--- config.mk ---
export PLATFORM = asap7
export DESIGN_NAME = mips_seq_shifter
export DESIGN_NICKNAME = d
export VERILOG_FILES = /design/src/rtl/mips_seq_shifter.sv
export SDC_FILE = /design/constraint.sdc
export NUM_CORES = 1
export LEC_CHECK = 0
export BUFFER_PORTS_ARGS = -buffer_cell BUFx2_ASAP7_75t_R
export CAP_MARGIN = 20
export CORE_ASPECT_RATIO = 0.75
export CORE_MARGIN = 1.2
export CORE_UTILIZATION = 35
export CORNER = BC
export DETAILED_ROUTE_END_ITERATION = 7
export GPL_TIMING_DRIVEN = 0
export SLEW_MARGIN = 20
export SYNTH_ARGS = -nofsm -noshare
export SYNTH_HDL_FRONTEND = slang
export SYNTH_SLANG_ARGS = --single-unit
--- constraint.sdc ---
# times in ps, capacitances in fF
create_clock -name Clk -period 340 [get_ports Clk]
set_input_delay 34 -clock Clk [delete_from_list [all_inputs] [get_ports Clk]]
set_output_delay 34 -clock Clk [all_outputs]
set_load 2 [all_outputs]
--- src/rtl/mips_seq_shifter.sv ---
// Multicycle shift/rotate unit: accepts one operation when idle, walks the
// operand at most STEP bit positions per cycle, then pulses done for one cycle.
module mips_seq_shifter #(
    parameter int WIDTH   = 32,
    parameter int STEP    = 1,
    parameter int SHAMT_W = $clog2(WIDTH)
) (
    input  logic               Clk,
    input  logic               reset,
    input  logic               start,
    input  logic [2:0]         funct,
    input  logic [SHAMT_W-1:0] shamt,
    input  logic [WIDTH-1:0]   data_in,
    output logic               busy,
    output logic               done,
    output logic               illegal,
    output logic [WIDTH-1:0]   result
);

    localparam logic [1:0] ST_IDLE  = 2'd0;
    localparam logic [1:0] ST_SHIFT = 2'd1;
    localparam logic [1:0] ST_DONE  = 2'd2;

    localparam logic [2:0] F_PASS = 3'd0;
    localparam logic [2:0] F_SLL  = 3'd1;
    localparam logic [2:0] F_SRL  = 3'd2;
    localparam logic [2:0] F_SRA  = 3'd3;
    localparam logic [2:0] F_ROL  = 3'd4;
    localparam logic [2:0] F_ROR  = 3'd5;

    // One extra bit so that STEP == WIDTH is representable.
    localparam logic [SHAMT_W:0] STEP_W  = (SHAMT_W+1)'(STEP);
    localparam logic [SHAMT_W:0] WIDTH_W = (SHAMT_W+1)'(WIDTH);

    logic [1:0]         state_reg, state_next;
    logic [WIDTH-1:0]   result_reg, result_next;
    logic [2:0]         funct_reg, funct_next;
    logic [SHAMT_W-1:0] remaining_reg, remaining_next;
    logic               sign_reg, sign_next;
    logic               illegal_reg, illegal_next;

    logic [SHAMT_W-1:0] step_amt;
    logic [SHAMT_W:0]   rot_back;
    logic [WIDTH-1:0]   fill_mask;
    logic [WIDTH-1:0]   shifted;
    logic               shift_op;

    // Per-cycle step: k = min(STEP, remaining). k never exceeds WIDTH-1, so
    // the complementary rotate amount WIDTH-k stays within the word.
    always_comb begin
        step_amt  = ({1'b0, remaining_reg} > STEP_W) ? STEP_W[SHAMT_W-1:0] : remaining_reg;
        rot_back  = WIDTH_W - {1'b0, step_amt};
        fill_mask = ~({WIDTH{1'b1}} >> step_amt);
        case (funct_reg)
            F_SLL:   shifted = result_reg << step_amt;
            F_SRL:   shifted = result_reg >> step_amt;
            F_SRA:   shifted = (result_reg >> step_amt) | (fill_mask & {WIDTH{sign_reg}});
            F_ROL:   shifted = (result_reg << step_amt) | (result_reg >> rot_back);
            F_ROR:   shifted = (result_reg >> step_amt) | (result_reg << rot_back);
            default: shifted = result_reg;
        endcase
    end

    assign shift_op = (funct != F_PASS) && (funct[2:1] != 2'b11);

    always_comb begin
        state_next     = state_reg;
        result_next    = result_reg;
        funct_next     = funct_reg;
        remaining_next = remaining_reg;
        sign_next      = sign_reg;
        illegal_next   = illegal_reg;
        case (state_reg)
            ST_IDLE: begin
                if (start) begin
                    result_next    = data_in;
                    funct_next     = funct;
                    remaining_next = shamt;
                    sign_next      = data_in[WIDTH-1];
                    illegal_next   = (funct[2:1] == 2'b11);
                    if ((shamt == '0) || !shift_op)
                        state_next = ST_DONE;
                    else
                        state_next = ST_SHIFT;
                end
            end
            ST_SHIFT: begin
                result_next    = shifted;
                remaining_next = remaining_reg - step_amt;
                if (remaining_reg == step_amt)
                    state_next = ST_DONE;
            end
            ST_DONE: begin
                state_next = ST_IDLE;
            end
            default: begin
                state_next = ST_IDLE;
            end
        endcase
    end

    always_ff @(posedge Clk) begin
        if (reset) begin
            state_reg     <= ST_IDLE;
            result_reg    <= '0;
            funct_reg     <= F_PASS;
            remaining_reg <= '0;
            sign_reg      <= 1'b0;
            illegal_reg   <= 1'b0;
        end else begin
            state_reg     <= state_next;
            result_reg    <= result_next;
            funct_reg     <= funct_next;
            remaining_reg <= remaining_next;
            sign_reg      <= sign_next;
            illegal_reg   <= illegal_next;
        end
    end

    // Outputs decode registered state only; nothing flows straight from inputs.
    assign busy    = (state_reg != ST_IDLE);
    assign done    = (state_reg == ST_DONE);
    assign illegal = (state_reg == ST_DONE) && illegal_reg;
    assign result  = result_reg;

endmodule
# [Word level (Yosys, flattened, before mapping)]
# Cells that the tools add are included.
[op_classes] add_sub_neg=2 order_cmp=1 n_eq_ne=13 shift=5 n_mux=10 bitwise=5 reduce_logical=13
[ops] cell="$pmux 32 s5" n=1
[ops] cell="$or 32x32->32" n=3
[ops] cell="$pmux 32 s2" n=1
[ops] cell="$and 32x32->32" n=1
[ops] cell="$mux 32" n=1
[ops] cell="$not 32->32" n=1
[ops] cell="$shl 32x5->32" n=1
[ops] cell="$shl 32x6->32" n=1
[ops] cell="$shr 32x5->32" n=1
[ops] cell="$shr 32x5->32 const A" n=1
[ops] cell="$shr 32x6->32" n=1
[ops] cell="$mux 5" n=2
[ops] cell="$pmux 5 s2" n=1
[ops] cell="$eq 3x2->1 const B" n=2
[ops] cell="$eq 3x3->1 const B" n=2
[ops] cell="$mux 2" n=3
[ops] cell="$ne 2x2->1 const B" n=3
[ops] cell="$ne 6x1->1 const B" n=1
[ops] cell="$reduce_and 2->1" n=3
[ops] cell="$sub 6x5->6 const A" n=1
[ops] cell="$eq 5x5->1" n=1
[ops] cell="$gt 5x1->1 const B" n=1
[ops] cell="$logic_not 5->1" n=1
[ops] cell="$sub 5x5->5" n=1
[ops] cell="other kinds (11)" n=14
[word_totals] reg_bits=44 inputBits=43 output_inout_bits=35 word_cells=55

# [Longest topological paths before layout]
# Gate-level depths: netlist of the first run.
[depth] ltp_word=8 depth_mapped=7

# [Least setup slack after synthesis of the first run]
# No wires, ideal clock.
[synth_path] path_type="reg-to-reg" startpoint="reg funct_reg[1]" endpoint="reg result_reg[0], in the netlist result[0]" arrival_time_ps=163.7 required_ps=324.8 path_slack_ps=161.1 stages_incl_launch_ff=7 n_path_buf=1 path_cell_list="DFFHQNx1 INVx2 OR3x1 BUFx2 AO21x1 OA211x2 OAI21x1"
[synth_via] elab_chain_cells=3 word_cells_on_any_way=9
[synth_lines] element="from (decl)" line_no="37" source="logic [2:0] funct_reg, funct_next;"
[synth_lines] element="from (signal assigned)" line_no="113" source="funct_reg <= funct_next;"
[synth_lines] element="$eq 3x3->1 (tied with other cells)" line_no="54" source="case (funct_reg)"
[synth_lines] element="$pmux 32 s5 or $ne 6x1->1 (tied branches)"
[synth_lines] element="$pmux 32 s2 or $reduce_and 3->1 (tied branches)"
[synth_lines] element="to (signal assigned)" line_no="112" source="result_reg <= result_next;"
[synth_lines] element="to (decl)" line_no="36" source="logic [WIDTH-1:0] result_reg, result_next;"
# Several ways; a longest one is shown, not always the timed one.
# A chain may end at the register's enable or synchronous reset.

# [Final worst setup path of the first run]
[layout_path] startpoint="reg remaining_reg[0]" endpoint="reg result_reg[14], in the netlist result[14]"
[layout_via] elab_chain_cells=8 word_cells_on_any_way=15
[layout_lines] element="from (decl)" line_no="38" source="logic [SHAMT_W-1:0] remaining_reg, remaining_next;"
[layout_lines] element="from (signal assigned)" line_no="114" source="remaining_reg <= remaining_next;"
[layout_lines] element="$gt 5x1->1" line_no="51" source="step_amt = ({1'b0, remaining_reg} > STEP_W) ? STEP_W[SHAMT_W-1:0] : remaining_reg;"
[layout_lines] element="$mux 5 (*)" line_no="51"
[layout_lines] element="parallel branches: the longest is 4 deep, another holds $sub 6x5->6"
[layout_lines] element="$pmux 32 s5 (*)" line_no="54"
[layout_lines] element="$pmux 32 s2 (*)" line_no="73" source="case (state_reg)"
# Mark *: on every way between the ends.

==> qor.yml, run 1 <==
worst_setup_path:
  crit_path_end_kind: "register"
  crit_slowest_cell: "DFFHQNx1"
  start_kind: "register"
  crit_type: "register to register"
  path_common_cell: "AOI21x1"
  cp_slowest_stage_delay_ps: 55
  required_ps: 371
  path_max_fanout: 10
  path_cells: "AND5x2 -> AOI21x1 -> NAND2x2 -> BUFx12f -> AOI21x1 -> AOI221x1"
  crit_arrival_ps: 228
sta:
  finalCritPeriodShare_pct: 58.1
  hold_viol_final: 0
  maxSlewHeadroom_pct: 84.3
  clock-skew-final_ps: 2.14
  fin_tns_setup_ps: 0
  fin_crit_ps: 198
  setup_violations: 0
  rsz0062_at_grt: "false"
  slew_violations: 0
  max_freq_ghz: 5.06
  worstMarginPinSlew_ps: 50.1
power_and_ir_drop:
  irDropWorstVdd_uv: 2890
  p_total_mw: 0.642
  cellLeakagePower_nw: 30.5
  powerDensity_nw_per_um2: 12000
logic_synthesis:
  synth_nets: 396
  synth_cells: 353
  avgSynthCellArea_sq_um: 0.127
  post_synth_instance_area_sq_um: 44.9
  synth-main-ff-cell: "DFFHQNx1"
  synthTopCellsByArea: "DFFHQNx1, AO21x1, AOI221x1"
  netlist.area_leader.share_pct: 28.6
  synth-compound-area-share_pct: 41.9
  synth_comb_area_leader: "compound AO/OA/AOI/OAI gates"
  ys_seq_area_share_pct: 28.6
  synth_area_leader_cell: "DFFHQNx1"
  synthSimpleGateAreaFrac_pct: 16.7
  ys_types: 35
  synth_warnings: 1
  ys_ff_latch: 44
  yosys.area_share.adder_pct: 0
  synth_xor_area_share_pct: 0
  async_reset_ff_share_pct: 0
clock_tree:
  ctsResizeCount: 0
  htree_levels: 2
  clock-sinks: 44
  cts.path.max_buffers: 2
  hold_buffers: 0
  clock-root-buffer: "BUFx4"
  cts-buffers-inserted: 5
  clkTransAtPathRegs_ps: 19
  postCtsSetupBuffers: 0
  cts_tree: "done"
  clkLatencyLatePin_ps: 43
drt:
  wl_per_cell_um: 2.11
  firstDrtPassIters: 3
  vias: 3619
  ant_nets: 0
  drt_iter0_markers: 56
  drcViolationCount: 0
  vias_per_cell: 7.15
  routed_wirelength_um: 1070
floorplan:
  die_area_sq_um: 189
  core_area_sq_um: 123
  start_util_pct: 36.5
  io-pin-count: 78
  rows: 35
  fp.dieW_um: 15.5
  die_h_um: 12.2
grt:
  grtUsageTotal_pct: 6.84
  grt_pass1_wl_um: 1710
  grt_max_degree: 13
  grt_pass1_vias: 3407
  overflow: 0
finish:
  largest_register_ffs: 32
  diodes: 0
  final_area_sq_um: 53.3
  layout.nets: 479
  final_cells: 506
  syn_to_final_growth_pct: 18.7
  final_layout_size_suffix_gt1_share_pct: 35.1
placement:
  dp_cells: 499
  gp_congestion: 0.532
  port_buffers: 76
  dpl_cell_area_sq_um: 52.5
  post-dp-hpwl_um: 802
outcome:
  status: "finished, final reports clean"
worst_hold_path:
  hold_class: "input pin to register"
run:
  cap_violations: 0
## synth_stat cells, types with 2 or more instances
| cell type | instances |
|---|---|
| AND2x2 | 7 |
| AND3x1 | 5 |
| AND4x1 | 3 |
| AO21x1 | 71 |
| AOI21x1 | 34 |
| AOI221x1 | 30 |
| BUFx12f | 3 |
| BUFx2 | 19 |
| BUFx3 | 3 |
| BUFx4f | 2 |
| BUFx6f | 7 |
| DFFHQNx1 | 44 |
| INVx1 | 42 |
| INVx2 | 2 |
| NAND2x1 | 12 |
| NAND3x1 | 2 |
| NOR2x1 | 3 |
| OA211x2 | 8 |
| OA21x2 | 2 |
| OAI21x1 | 4 |
| OR2x2 | 2 |
| OR3x1 | 26 |
| OR3x2 | 4 |
| OR3x4 | 6 |
| OR5x1 | 2 |
## per-layer routing
layer	wire (um)	global-route usage (%)	up-vias
M4	103	2.67	44
M7	0	0	-
M6	0	0	0
M1	-	-	1435
M3	431	11.5	222
M5	48	2.05	0
M2	483	17.3	1918
## stage by stage
stage	worst slack, ps	hold slack, ps	util [%]
global route	137	1.47	43.4
detailed placement	148	40.2	42.7
global placement	150	40.6	42.7
CTS	144	2.52	43.4
floorplan	161	39.1	-
finish	142	2.39	43.4
## worst max-delay path: cells and delay by family (launching register included)
kind / cells / cell delay, ps
simple gates: 2 / 66
flops: 1 / 55
compound gates: 3 / 35
buf+inv: 1 / 22
## cell usage in the layout, fill, tap and decap left out, drive strengths merged
master and n:
AND2 7, AND3 5, AND4 3, AND5 2, AO21 71, AO221 1, AO31 1, AOI21 34
AOI211 1, AOI221 30, BUF 117, DFFHQN 44, INV 45, NAND2 13, NAND3 2, NOR2 3
OA21 2, OA211 8, OA31 1, OAI21 4, OAI22 1, OR2 2, OR3 36, OR4 1
OR5 2
## where the power goes
group / total, mW / internal (mW) / switching, mW
clock: 0.124 / 0.0590 / 0.0654
combinational: 0.250 / 0.119 / 0.131
sequential: 0.268 / 0.234 / 0.0340
total: 0.642 / 0.412 / 0.230
## final cells by class
type	instances	area, sq um
clock buffer	7	0.816
fill	646	69.7
buffer	34	3.69
timing repair buffer	76	5.54
tap	70	2.04
inverter	45	2.06
sequential	44	12.8
multi-input combinational	230	26.3
## path summary, 6_finish.rpt
kind                     from          end  slack [ps]  depth (start not counted)
max          remaining_reg[0]   result[14]         142                          6
max reg2reg  remaining_reg[0]   result[14]         142                          6
min reg2reg       illegal_reg  illegal_reg          40                          1
min                     reset   result[26]           2                          2
## kinds of logic (layout without fill, tap and decap cells)
family,Yosys count,after routing
compound gates,154,154
buf+inv,79,162
flops,44,44
simple gates,76,76
No activity file was read; power rests on OpenSTA's default activity.
==> run 2: changes to the inputs <==
- clock period: 340 -> 197 ps (I/O delays scaled with it)
==> qor.yml, run 2 (same netlist as run 1, synthesis figures left out) <==
floorplan:
  io-pin-count: 78  # unchanged
  start_util_pct: 36.5  # unchanged
  core_area_sq_um: 123  # unchanged
  die_area_sq_um: 189  # unchanged
  die_h_um: 12.2  # unchanged
  rows: 35  # unchanged
  fp.dieW_um: 15.5  # unchanged
sta:
  rsz0062_at_grt: "false"
  clock-skew-final_ps: 2.33  # +0.190 ps
  maxSlewHeadroom_pct: 85.7  # +1.4 points
  fin_tns_setup_ps: 0  # unchanged
  max_freq_ghz: 5.21  # +2.8%
  slew_violations: 0  # unchanged
  finalCritPeriodShare_pct: 97.5  # +39 points
  worstMarginPinSlew_ps: 45.6  # -4.47 ps
  setup_violations: 0  # unchanged
  fin_crit_ps: 192  # -5.44 ps
  hold_viol_final: 0  # unchanged
worst_setup_path:
  r2r_slack_ps: 5  # -138 ps
  path_delay_family: "simple AND/OR/NAND/NOR gates"
  crit_arrival_ps: 223  # -5 ps
  reg2reg_depth: 6  # unchanged
  path_cells: "AND5x2 -> AOI21x1 -> NAND2x2 -> BUFx12f -> AOI21x1 -> AOI221x1"
  crit_type: "register to register"
  regToRegEndpoint: "result[14]"
  critPathLaunch: "remaining_reg[2]"
  required_ps: 228  # -143 ps
  cp_slowest_stage_delay_ps: 51  # -4 ps
  crit_path_end_kind: "register"
  crit_slowest_cell: "DFFHQNx2"
  r2r_start: "remaining_reg[2]"
  worst-path-buf-inv: 1  # unchanged
  start_kind: "register"
  path_max_fanout: 10  # unchanged
  path_common_cell: "AOI21x1"
grt:
  grtUsageTotal_pct: 6.89  # +0.047 points
  overflow: 0  # unchanged
  grt_max_degree: 13  # unchanged
  grt_pass1_wl_um: 1720  # +1.1%
  grt_pass1_vias: 3593  # +5.5%
power_and_ir_drop:
  irDropWorstVdd_uv: 4890  # +70%
  cellLeakagePower_nw: 32.4  # +6.4%
  powerDensity_nw_per_um2: 20100  # +67%
drt:
  m2Wirelength_um: 481  # -0.41%
  m4_wirelength_um: 101  # -1.9%
  firstDrtPassIters: 4  # +1
  vias: 3761  # +3.9%
  m3_length_um: 439  # +1.9%
  vias_per_cell: 6.90  # -3.5%
  routed_wirelength_um: 1070  # +0.28%
  wl_per_cell_um: 1.96  # -6.9%
  drcViolationCount: 0  # unchanged
  ant_nets: 0  # unchanged
  drt_iter0_markers: 61  # +8.9%
worst_hold_path:
  min_from: "data_in[0]"
  hold_path_depth: 4  # +2
  min_to: "result[0]"
  hold_class: "input pin to register"
finish:
  syn_to_final_growth_pct: 25.3
  diodes: 0  # unchanged
  utilization_pct: 45.7  # +2.4 points
  largest_register_ffs: 32  # unchanged
  fill_cells: 642  # -0.62%
  final_layout_size_suffix_gt1_share_pct: 41.3  # +6.2 points
  mostFrequentLayoutCell: "BUFx2"
  multiInputGateArea_sq_um: 26.3  # unchanged
  regArea_sq_um: 12.9  # +0.45%
  final_cell_mix: "BUFx2, AO21x1, INVx1, DFFHQNx1, AOI21x1"
  layout.nets: 518  # +8.1%
clock_tree:
  htree_levels: 2  # unchanged
  cts.path.max_buffers: 2  # unchanged
  clkLatencyLatePin_ps: 43  # about the same
  cts-buffers-inserted: 5  # unchanged
  cts_tree: "done"
  clock-sinks: 44  # unchanged
  clkTransAtPathRegs_ps: 19  # about the same
  clock-root-buffer: "BUFx4"
placement:
  port_buffers: 76  # unchanged
  post-dp-hpwl_um: 802  # unchanged
  gp_congestion: 0.532  # unchanged
run:
  cap_violations: 0  # unchanged
outcome:
  status: "finished, final reports clean"
run 2: changes by cell type in the layout (fill, tap and decap cells not counted), sizes merged:
cell,delta
BUF,+39
run 2: layer usage:
layer | track usage, % | share of wire (%)
M2 | 17.5 | 45
M3 | 11.7 | 41
M4 | 2.52 | 9.4
M5 | 2.07 | 4.4
M6 | 0 | 0
M7 | 0 | 0
run 2: worst max path at each step:
stage	to	slack [ps]	cells past startpoint
2_1_floorplan	result[0]	18	6
3_3_place_gp	result[0]	7	6
3_5_place_dp	result[0]	5	6
4_1_cts	result[14]	1	6
5_1_grt	result[14]	0.6	6
6_report	result[14]	5	6
run 2: worst register-to-register path: cells and delay by family (launching register included):
family,cells,stage delay [ps]
and+or+nand+nor,2,66
AOI/OAI and AO/OA,3,39
DFF,1,51
buffers and inverters,1,24
run 2: power by group:
group	switching (mW)	total [mW]	internal (mW)
clock	0.113	0.215	0.102
sequential	0.0587	0.463	0.405
combinational	0.231	0.453	0.223
total	0.403	1.13	0.729
run 2: area by class of cell:
class	instances	area share, %
multi-input cells	230	46.8
flip-flops and latches	44	22.9
repair buffers	115	15.0
plain buffers	34	6.56
inverters	45	3.65
well taps	70	3.63
clock buffers	7	1.45
run 2: stage by stage:
step | total power [mW] | cells | hold slack (ps) | instance area [sq um] | setup slack (ps)
after CTS | 1.13 | 541 | 0.349 | 55.9 | 1.42
after global placement | 0.907 | 499 | 36.5 | 52.5 | 7.17
after floorplan | 0.804 | 353 | 27.0 | 44.9 | 18.1
after global routing | 1.17 | 545 | 0.0775 | 56.3 | 0.560
final | 1.13 | 545 | 1.41 | 56.3 | 4.88
after detailed placement | 0.908 | 499 | 36.4 | 52.5 | 5.43
run 2: repair_timing:
| item | CTS | global route |
|---|---|---|
| setup buffers | 0 | 3 |
| setup endpoints to repair | 0 | 29 |
| gates resized for setup | 0 | 4 |
| hold buffers | 35 | 1 |
| hold endpoints to repair | 37 | 1 |
==> run 3: changes to the inputs <==
- clock period: 197 -> 180 ps (I/O delays scaled with it)
==> qor.yml, run 3 (same netlist as run 1, synthesis figures left out) <==
sta:
  hold_viol_final: 0  # unchanged
  setup_violations: 0  # unchanged
  rsz0062_at_grt: "true"
  slew_violations: 0  # unchanged
  worstMarginPinSlew_ps: 45.5  # -0.120 ps
  fin_crit_ps: 178  # -13.7 ps
  max_freq_ghz: 5.61  # +7.7%
  timing.hold.ws_ps: 2.37  # +0.957 ps
  clock-skew-final_ps: 2.19  # -0.143 ps
  maxSlewHeadroom_pct: 85.8  # about the same
  finalCritPeriodShare_pct: 99.1  # +1.6 points
  fin_tns_setup_ps: 0  # unchanged
grt:
  overflow: 0  # unchanged
  grt_pass1_wl_um: 1760  # +2.0%
  grt_pass1_vias: 3653  # +1.7%
  grtUsageTotal_pct: 7.03  # +0.14 points
  grt_max_degree: 13  # unchanged
finish:
  final_area_sq_um: 58.8  # +4.5%
  regArea_sq_um: 12.9  # +0.11%
  multiInputGateArea_sq_um: 26.6  # +0.83%
  largest_register_ffs: 32  # unchanged
  syn_to_final_growth_pct: 30.9
  final_layout_size_suffix_gt1_share_pct: 45.0  # +3.7 points
  mostFrequentLayoutCell: "BUFx2"
  layout.nets: 541  # +4.4%
  fill_cells: 656  # +2.2%
  final_cell_mix: "BUFx2, AO21x1, INVx1, DFFHQNx1, AOI21x1"
  diodes: 0  # unchanged
floorplan:
  die_h_um: 12.2  # unchanged
  die_area_sq_um: 189  # unchanged
  core_area_sq_um: 123  # unchanged
  start_util_pct: 36.5  # unchanged
  fp.dieW_um: 15.5  # unchanged
  io-pin-count: 78  # unchanged
  rows: 35  # unchanged
clock_tree:
  htree_levels: 2  # unchanged
  clkTransAtPathRegs_ps: 21  # +2 ps
  cts-buffers-inserted: 5  # unchanged
  cts.path.max_buffers: 2  # unchanged
  cts_tree: "done"
  clock-root-buffer: "BUFx4"
  clkLatencyLatePin_ps: 43  # about the same
  clock-sinks: 44  # unchanged
drt:
  ant_nets: 0  # unchanged
  firstDrtPassIters: 3  # -1
  vias_per_cell: 6.87  # -0.50%
  drcViolationCount: 0  # unchanged
  wl_per_cell_um: 1.99  # +1.5%
  vias: 3900  # +3.7%
  drt_iter0_markers: 51  # -16%
  routed_wirelength_um: 1130  # +5.8%
worst_setup_path:
  path_max_fanout: 10  # unchanged
  reg2reg_depth: 7  # +1
  regToRegEndpoint: "result[0]"
  r2r_start: "funct_reg[1]"
  required_ps: 216  # -12 ps
  crit_arrival_ps: 214  # -9 ps
  crit_path_end_kind: "register"
  crit_type: "register to register"
  start_kind: "register"
  r2r_slack_ps: 2  # -3 ps
worst_hold_path:
  min_to: "result[30]"
  min_from: "data_in[30]"
  hold_class: "input pin to register"
  hold_path_depth: 4  # unchanged
placement:
  port_buffers: 76  # unchanged
  dpl_cell_area_sq_um: 52.5  # unchanged
  post-dp-hpwl_um: 802  # unchanged
  gp_congestion: 0.532  # unchanged
run:
  cap_violations: 0  # unchanged
power_and_ir_drop:
  cellLeakagePower_nw: 35.6  # +9.9%
  irDropWorstVdd_uv: 5200  # +6.3%
  powerDensity_nw_per_um2: 21800  # +8.3%
  p_total_mw: 1.28  # +13%
outcome:
  status: "finished, final reports clean"
run 3: how the worst max path moves through the flow:
stage,to,slack [ps],start
finish,result[0],2,funct_reg[1]
floorplan,result[0],1,funct_reg[1]
CTS,result[30],-2,funct_reg[1]
detailed placement,result[0],-12,funct_reg[1]
global placement,result[0],-10,funct_reg[1]
global route,result[0],-3,funct_reg[1]
run 3: per-stage QoR:
step	worst slack, ps	cells	utilization, %
6_report	1.62	568	47.8
5_1_grt	-2.76	568	47.8
4_1_cts	-1.59	555	46.5
3_5_place_dp	-11.6	499	42.7
3_3_place_gp	-9.83	499	42.7
2_1_floorplan	1.08	353	-
run 3: layout make-up:
class / count / area share [%]
sequential: 44 / 21.9
buffer: 32 / 6.22
multi-input combinational: 230 / 45.2
clock buffer: 7 / 1.39
tap: 70 / 3.47
timing repair buffer: 140 / 18.2
inverter: 45 / 3.55
run 3: repair_timing:
action,CTS,global route
resized for setup,8,21
setup endpoints to repair,31,31
endpoints found under the hold margin,38,0
setup buffers,11,12
cloned,0,3
pin swaps,2,8
hold buffers,38,0
run 3: metal layers:
layer	vias to the layer above	routed length [um]	global-route usage, %
M7	-	0	0
M6	0	0	0
M5	0	48	2.03
M4	46	98	2.48
M3	202	469	12.1
M2	2094	515	17.8
M1	1558	-	-
run 3: worst max-delay path, stage by stage (launching register included):
cell	delay [ps]
DFFHQNx2	44
BUFx6f	17
INVx3	8
OR3x2	31
BUFx6f	20
AO21x1	16
OA211x2	23
OAI21x1	9
run 3: power by group:
group	total, mW	internal, mW	switching (mW)
clock network	0.236	0.112	0.124
logic	0.542	0.273	0.270
registers	0.503	0.443	0.0600
total	1.28	0.827	0.454
